## src/rtl/imem_loader.sv

```systemverilog
// imem_loader: boot-time instruction-memory writer.
// Receives a byte stream framed as len[7:0], len[15:8], then 4*len bytes of
// little-endian words. Each word is written sequentially into the imem write
// port, and the core is released from reset once the whole frame is in.
// Optional feature macro: IMEM_LOADER_CHECKSUM_EN. When it is defined, the
// frame ends with an XOR checksum byte, and a mismatch aborts into ERR.
//
// Handshake: a byte transfers on a rising edge where in_valid && in_ready.
// in_ready is registered. It is 1 in HDR_LO/HDR_HI/DATA/CHK and 0 in DONE/ERR
// and during reset. in_data must be held stable while in_valid=1 and in_ready=0.
module imem_loader #(
    parameter int ADDR_W    = 10,
    parameter int BASE_ADDR = 0
) (
    input  logic              clk,
    input  logic              reset,
    input  logic              in_valid,
    input  logic [7:0]        in_data,
    output logic              in_ready,
    output logic              mem_we,
    output logic [ADDR_W-1:0] mem_addr,
    output logic [31:0]       mem_wdata,
    output logic              core_reset,
    output logic              done,
    output logic              err,
    output logic [ADDR_W:0]   words_loaded
);

    localparam logic [16:0]       MAX_WORDS = 17'(2 ** ADDR_W);
    localparam logic [ADDR_W-1:0] BASE      = ADDR_W'(BASE_ADDR);
    localparam logic [ADDR_W:0]   ONE_W     = 1;

`ifdef IMEM_LOADER_CHECKSUM_EN
    typedef enum logic [2:0] {HDR_LO, HDR_HI, DATA, CHK, DONE, ERR} state_t;
    localparam state_t AFTER_DATA = CHK;
`else
    typedef enum logic [2:0] {HDR_LO, HDR_HI, DATA, DONE, ERR} state_t;
    localparam state_t AFTER_DATA = DONE;
`endif

    state_t          state;
    state_t          state_next;
    logic            xfer;
    logic            word_end;
    logic            ready_next;
    logic [16:0]     hdr_len;
    logic [7:0]      len_lo;
    logic [7:0]      csum;
    logic [1:0]      byte_idx;
    logic [23:0]     part;
    logic [ADDR_W:0] len;

    assign xfer     = in_valid && in_ready;
    // Full 16-bit header length, widened by one bit so it can be compared against MAX_WORDS.
    assign hdr_len  = {1'b0, in_data, len_lo};
    assign word_end = (state == DATA) && xfer && (byte_idx == 2'd3);

    // State register.
    always_ff @(posedge clk) begin
        if (!reset) begin
            state <= HDR_LO;
        end else begin
            state <= state_next;
        end
    end

    // Next-state decode; in_ready for the next cycle follows the next state.
    always_comb begin
        state_next = state;
        ready_next = 1'b0;
        case (state)
            HDR_LO: if (xfer) state_next = HDR_HI;
            HDR_HI: begin
                if (xfer) begin
                    if (hdr_len > MAX_WORDS)     state_next = ERR;
                    else if (hdr_len == 17'd0)   state_next = AFTER_DATA;
                    else                         state_next = DATA;
                end
            end
            DATA: begin
                if (word_end && ((words_loaded + ONE_W) == len)) state_next = AFTER_DATA;
            end
`ifdef IMEM_LOADER_CHECKSUM_EN
            CHK: if (xfer) state_next = (in_data == csum) ? DONE : ERR;
`endif
            default: state_next = state;
        endcase
        ready_next = (state_next != DONE) && (state_next != ERR);
    end

    // Datapath: header capture, word assembly, write strobe, checksum, status outputs.
    always_ff @(posedge clk) begin
        if (!reset) begin
            in_ready     <= 1'b0;
            mem_we       <= 1'b0;
            mem_addr     <= BASE;
            mem_wdata    <= 32'd0;
            core_reset   <= 1'b1;
            done         <= 1'b0;
            err          <= 1'b0;
            words_loaded <= '0;
            byte_idx     <= 2'd0;
            part         <= 24'd0;
            len_lo       <= 8'd0;
            len          <= '0;
            csum         <= 8'd0;
        end else begin
            mem_we     <= 1'b0;
            in_ready   <= ready_next;
            done       <= (state_next == DONE);
            err        <= (state_next == ERR);
            core_reset <= (state_next != DONE);
            if (xfer) csum <= csum ^ in_data;
            if (xfer && state == HDR_LO) len_lo <= in_data;
            if (xfer && state == HDR_HI) len <= hdr_len[ADDR_W:0];
            if (xfer && state == DATA) begin
                byte_idx <= byte_idx + 2'd1;
                case (byte_idx)
                    2'd0:    part[7:0]   <= in_data;
                    2'd1:    part[15:8]  <= in_data;
                    2'd2:    part[23:16] <= in_data;
                    default: begin
                        // Fourth byte: issue the write; the address wraps modulo the imem size.
                        mem_we       <= 1'b1;
                        mem_wdata    <= {in_data, part};
                        mem_addr     <= BASE + words_loaded[ADDR_W-1:0];
                        words_loaded <= words_loaded + ONE_W;
                    end
                endcase
            end
        end
    end

endmodule

```

## config.mk

```make
export PLATFORM = asap7
export DESIGN_NAME = imem_loader
export DESIGN_NICKNAME = d
export VERILOG_FILES = /design/src/rtl/imem_loader.sv
export SDC_FILE = /design/constraint.sdc
export NUM_CORES = 1
export LEC_CHECK = 0
export ABC_AREA = 1
export BUFFER_PORTS_ARGS = -buffer_cell BUFx4_ASAP7_75t_R
export CAP_MARGIN = 30
export CORE_MARGIN = 1.2
export CORE_UTILIZATION = 50
export CORNER = TC
export CTS_CLUSTER_DIAMETER = 15
export CTS_CLUSTER_SIZE = 8
export DETAILED_ROUTE_END_ITERATION = 6
export PLACE_DENSITY = 0.81
export SYNTH_ARGS = -nofsm -noshare
export SYNTH_HDL_FRONTEND = slang
export SYNTH_SLANG_ARGS = --single-unit
```

## constraint.sdc

```tcl
# times in ps, capacitances in fF
create_clock -name clk -period 370 [get_ports clk]
set_input_delay 74 -clock clk [delete_from_list [all_inputs] [get_ports clk]]
set_output_delay 74 -clock clk [all_outputs]
set_load 2 [all_outputs]
```

==> metrics, run 1 <==
status=finished, final reports clean; Cells after DPL=692; register bit total from synthesis=roughly 110; worst path arrival time=397 ps; final RePlAce weighted congestion=0.549; r2r worst-path depth=11; Slew Viols, Final=0; # DRC=0; Seq/Total Area, Yosys=0.432; total power=0.591 mW; largest net degree at the start of global routing=45; Power per Cell Area=between 7000 and 8000 nW/um2; Pleak=88.8 nW; clock root cell=BUFx4; first-pass GRT wire length=between 2000 and 2500 um; setup TNS=0 ps; PnR worst setup slack=28.3 ps; DR pass1 iterations=4; RSZ-0062 raised after global routing=no; Layout fillers=714; CP Cell Sequence=NOR2x2 -> NAND3x2 -> NOR3x2 -> NAND2x2 -> OAI21x1 -> AOI21x1 -> NOR2x1 -> NAND2x1 -> OAI21x1 -> AND2x2 -> NOR2x2; CP Data Required Time=426 ps; worst rel slew slack=0.595; Routed WL per cell=1.78 um; cts bufs inserted=9; Final Instance Area=between 80 and 90 um2; row count=43; transition time of the tightest slew-check pin=129 ps; Final period util=0.923; die area=206 um2; CP Capture Type=register; H-tree level count=3; CTS tree=done; Ports=69; Initial Util=0.518; setup violators final=0; clk_skew=5.02 ps; Most used DFF post-synth=DFFHQNx1; Post-Syn Nets=about 570; Port Buf Inserts=68; P&R area growth vs syn=14.4%; final non-filler cell total=708; CTS Buffer Depth=2; Synth Instances=approximately 560; # diodes=0; slowest stage delay, CP=84 ps; Mapped Area=71.5 um2; crit-path max FO=5; Final nets=between 600 and 700; vias in the first global route=4524; Vias=4599; Clock Latency Late Sink=68 ps; FMAX=about 2.9 GHz; fin crit period=342 ps; Critical Setup Path Class=reg -> reg; share of layout cells above drive strength 1=0.428; WL final=1260 um; Die Span Y=14.4 um; Final Hold Fails=0; drt first-iter violations=99; Tot GR Track Use=0.0769; Clock transition at path regs=33 ps; Post-DP Area=79.3 um2; GRT overflow=0; Place WS=30.1 ps; post-CTS setup buffers=0; synthesized area per cell=0.127 um2; CP startpoint kind=register; max cap viols=0; die width=~14 um; Ys Warns=1; core region area=138 um2; clock sink total=106; CTS Hold Buffers Added=0; post-DP HPWL=937 um; Hold WC Path Type=in -> reg; VDD IR max=2.66 mV; Via density=6.50; Post-synth ARST share=0; Routed Antenna Nets=0; Hold Crit Depth=2; slowest cell on the critical path=DFFHQNx1; Yosys cell types=28; post-CTS sizing=0
[per-stage QoR]
step | utilization | hold WS (ps)
2_1_floorplan | - | 60.7
3_3_place_gp | 0.575 | 63.7
3_5_place_dp | 0.575 | 64.4
4_1_cts | 0.593 | 31.5
5_1_grt | 0.593 | 29.1
6_report | 0.593 | 33.1
[path summary, 6_finish.rpt]
check	end	start	slack, ps
setup / recovery	in_ready	words_loaded[1]	28
hold / removal	mem_wdata[30]	in_data[6]	33
setup reg to reg	in_ready	words_loaded[1]	28
hold reg to reg	words_loaded[9]	words_loaded[9]	63
[cell type report]
class                           count  area (um2)  share of cell area
Clock buffer                       12        1.68              0.0205
Clock inverter                      4       0.860              0.0105
Inverter                          123        5.60              0.0684
Multi-Input combinational cell    299        32.3               0.395
Sequential cell                   106        30.9               0.378
Tap cell                           86        2.51              0.0307
Timing Repair Buffer               78        7.93              0.0970
[report_power, final]
group          switching (mW)  internal, mW  leakage [nW]  total (mW)
clock                   0.121        0.0948          2.78       0.216
sequential            0.00276         0.342          23.2       0.344
combinational          0.0190        0.0121          62.8      0.0312
total                   0.143         0.449          88.8       0.591
[Yosys cell counts, types with 3 or more instances]
| cell | count | share of area |
|---|---|---|
| NAND2x2 | 3 | 0.0061 |
| BUFx2 | 30 | 0.031 |
| NAND3x1 | 7 | 0.016 |
| AO21x1 | 11 | 0.013 |
| DFFHQNx1 | 106 | 0.43 |
| OAI21x1 | 9 | 0.015 |
| INVx2 | 3 | 0.0024 |
| AOI21x1 | 13 | 0.021 |
| OR3x1 | 4 | 0.0049 |
| OR4x1 | 3 | 0.0043 |
| AND3x1 | 10 | 0.012 |
| INVx1 | 119 | 0.073 |
| NOR2x1 | 11 | 0.013 |
| XOR2x2 | 7 | 0.016 |
| NOR3x1 | 3 | 0.0067 |
| OA21x2 | 93 | 0.13 |
| AND2x2 | 9 | 0.011 |
| NAND2x1 | 57 | 0.070 |
| NOR2x2 | 3 | 0.0061 |
| OA211x2 | 48 | 0.078 |
[cell families (layout without fill, tap and decap cells)]
| family | after synthesis | in the layout | share of synthesized area |
|---|---|---|---|
| buffers and inverters | 157 | 217 | 0.115 |
| DFF | 106 | 106 | 0.432 |
| AOI/OAI and AO/OA | 175 | 175 | 0.263 |
| xor gates and xnor gates | 9 | 9 | 0.0206 |
| and+or+nand+nor | 115 | 115 | 0.169 |
[worst max-delay path: cells and delay by family (launching register included)]
| kind | cells | cell delay [ps] |
|---|---|---|
| flip-flops | 1 | 84 |
| AND/OR/NAND/NOR | 8 | 186 |
| AO/OA/AOI/OAI | 3 | 57 |
[cell usage in the layout (no fill, tap or decap), types with 2 or more instances in the layout]
cell type	count
BUFx4	77
BUFx6f	2
AND2x2	9
OR3x1	4
AOI21x1	13
NOR2x1	11
NOR2x2	3
OA211x2	48
BUFx3	8
XOR2x2	7
OAI21x1	9
NOR3x1	3
NOR3x2	2
DFFHQNx1	106
NAND3x2	2
INVx1	119
NAND2x1	57
NAND3x1	7
NAND2x2	3
AO21x1	11
AND3x1	10
OA21x2	93
XOR2x1	2
OR4x1	3
INVx2	3
[state kept, by name (all words and copies together) (netlist names)]
| register | cells |
|---|---|
| byte_idx | 2 |
| core_reset | 1 |
| done | 1 |
| err | 1 |
| in_ready | 1 |
| len | 11 |
| len_lo | 8 |
| mem_addr | 10 |
| mem_wdata | 32 |
| mem_we | 1 |
| part | 24 |
| state | 3 |
| words_loaded | 11 |
[layer usage]
layer / track usage / wire [um] / share of wire / vias to the layer above
M6: 0 / 0 / 0 / 0
M3: 0.156 / 624 / 0.49 / 211
M7: 0 / 0 / 0 / -
M5: 0.0289 / 43 / 0.034 / 0
M4: 0.0159 / 76 / 0.060 / 52
M1: - / - / - / 1892
M2: 0.173 / 517 / 0.41 / 2444
Note: power is estimated with default switching activity, not from simulation.
==> inputs of run 2 (changes only) <==
- CORE_UTILIZATION: 50 -> 58
- MAX_ROUTING_LAYER: not set -> M5
- PLACE_DENSITY: 0.81 -> 0.9
==> metrics, run 2 (synthesized netlist as in run 1, its figures left out) <==
Hold WC Path Type=in -> reg; Power per Cell Area=7210 nW/um2 (-0.26%); Ports=69 (unchanged); Util after Layout=0.683 (+0.0895); clk_skew=5.93 ps (+0.903 ps); commonest non-fill, non-tap cell in the layout=INVx1; CTS Hold Buffers Added=0 (unchanged); setup violators final=0 (unchanged); row count=40 (-7.0%); CP Data Required Time=424 ps (-2 ps); Vias=4687 (+1.9%); transition time of the tightest slew-check pin=136 ps (+6.45 ps); # DRC=0 (unchanged); Biggest register=mem_wdata; clock sink total=106 (unchanged); FF/Latch Area=30.9 um2 (unchanged); Pleak=88.4 nW (-0.44%); M4 Use GR=0.0219 (+0.00595); post-CTS sizing=0 (unchanged); core region area=119 um2 (-14%); max cap viols=0 (unchanged); DR pass1 iterations=4 (unchanged); P&R area growth vs syn=13.6%; final RePlAce weighted congestion=0.584 (+6.3%); slowest stage delay, CP=85 ps (about the same); WL final=1250 um (-0.87%); slowest cell on the critical path=DFFHQNx1; total power=0.585 mW (-0.98%); M2 usage=0.206 (+0.0322); # diodes=0 (unchanged); Layout fillers=573 (-20%); Via density=6.69 (+2.9%); CP Cell Sequence=NOR2x2 -> NAND3x2 -> NOR3x2 -> NAND2x2 -> OAI21x1 -> AOI21x1 -> NOR2x1 -> NAND2x1 -> OAI21x1 -> AND2x2 -> NOR2x2; status=finished, final reports clean; Final nets=627 (-0.16%); fin crit period=348 ps (+6.78 ps); Tot GR Track Use=0.115 (+0.0377); setup TNS=0 ps (unchanged); vias in the first global route=4462 (-1.4%); first-pass GRT wire length=2100 um (+0.29%); share of layout cells above drive strength 1=0.427 (-0.000922); worst rel slew slack=0.575 (-0.0202); GRT busiest layer=M2; post-DP HPWL=918 um (-2.1%); top flop regs=mem_wdata: 32 flops, part: 24 flops; Cells after DPL=685 (-1.0%); largest net degree at the start of global routing=54 (+20%); CTS tree=done; die area=182 um2 (-12%); most used cells in the layout excluding fill and tap cells=119 x INVx1, 106 x DFFHQNx1, 93 x OA21x2; VDD IR max=3.94 mV (+48%); H-tree level count=3 (unchanged); Clock transition at path regs=33 ps (about the same); post-CTS setup buffers=0 (unchanged); worst path arrival time=402 ps (+5 ps); Routed Antenna Nets=0 (unchanged); Min Hold Slack=32.5 ps (-0.588 ps); CP startpoint kind=register; cts bufs inserted=9 (unchanged); RSZ-0062 raised after global routing=no; CTS Buffer Depth=2 (unchanged); die width=13.5 um (-6.0%); Port Buf Inserts=68 (unchanged); GRT overflow=0 (unchanged); Slew Viols, Final=0 (unchanged); GR Layer Usage M3=0.171 (+0.0148); max reg flops=32 (unchanged); Critical Setup Path Class=reg -> reg; flop-to-flop setup slack=22 ps (-7 ps); Routed WL per cell=1.78 um (+0.12%); Initial Util=0.601 (+0.0826); crit-path max FO=5 (unchanged); footprint of the multi-input gates=32.3 um2 (unchanged); FMAX=2.87 GHz (-1.9%); drt first-iter violations=150 (+52%); Die Span Y=13.5 um (-6.0%); Clock Latency Late Sink=68 ps (about the same); Final period util=0.942 (+0.0183); Final Hold Fails=0 (unchanged); clock root cell=BUFx4; final non-filler cell total=701 (-0.99%); CP Capture Type=register
## run 2: cell count changes in the layout (fill, tap and decap cells not counted)
cell          change
BUFx4f            -1
BUFx6f            -1
CKINVDCx6p67      -1
INVx6             +1
INVx3             +1
## run 2: layout make-up
type	count	share of cell area
clock buffers	11	0.0192
clock inverters	5	0.00862
inverters	123	0.0689
multi-input cells	299	0.398
flip-flops and latches	106	0.381
well taps	80	0.0287
repair buffers	77	0.0959
## run 2: worst paths after layout
check | startpoint | to | depth (start not counted)
setup / recovery | words_loaded[1] | in_ready | 11
hold / removal | in_data[2] | mem_wdata[26] | 2
setup reg to reg | words_loaded[1] | in_ready | 11
hold reg to reg | part[4] | mem_wdata[4] | 2
## run 2: through the flow
stage | instance area, um2 | setup slack (ps)
after floorplan | 71.5 | 43.0
after global placement | 79.0 | 36.9
after detailed placement | 79.0 | 24.5
after CTS | 81.2 | 23.3
after global routing | 81.2 | 6.68
final | 81.2 | 21.5
## run 2: power breakdown
| group | total, mW | switching, mW | internal (mW) |
|---|---|---|---|
| Combinational | 0.0311 | 0.0191 | 0.0120 |
| Clock | 0.210 | 0.120 | 0.0904 |
| Sequential | 0.344 | 0.00271 | 0.342 |
## run 2: critical path: cells and delay by family, from the launching register on
| kind | cells | cell delay (ps) |
|---|---|---|
| simple gates | 8 | 187 |
| compound gates | 3 | 59 |
| flops | 1 | 85 |
## run 2: per-layer routing
layer	share of wire	wire (um)
M7	0	0
M6	0	0
M3	0.48	601
M4	0.091	114
M5	0.037	46
M2	0.39	489
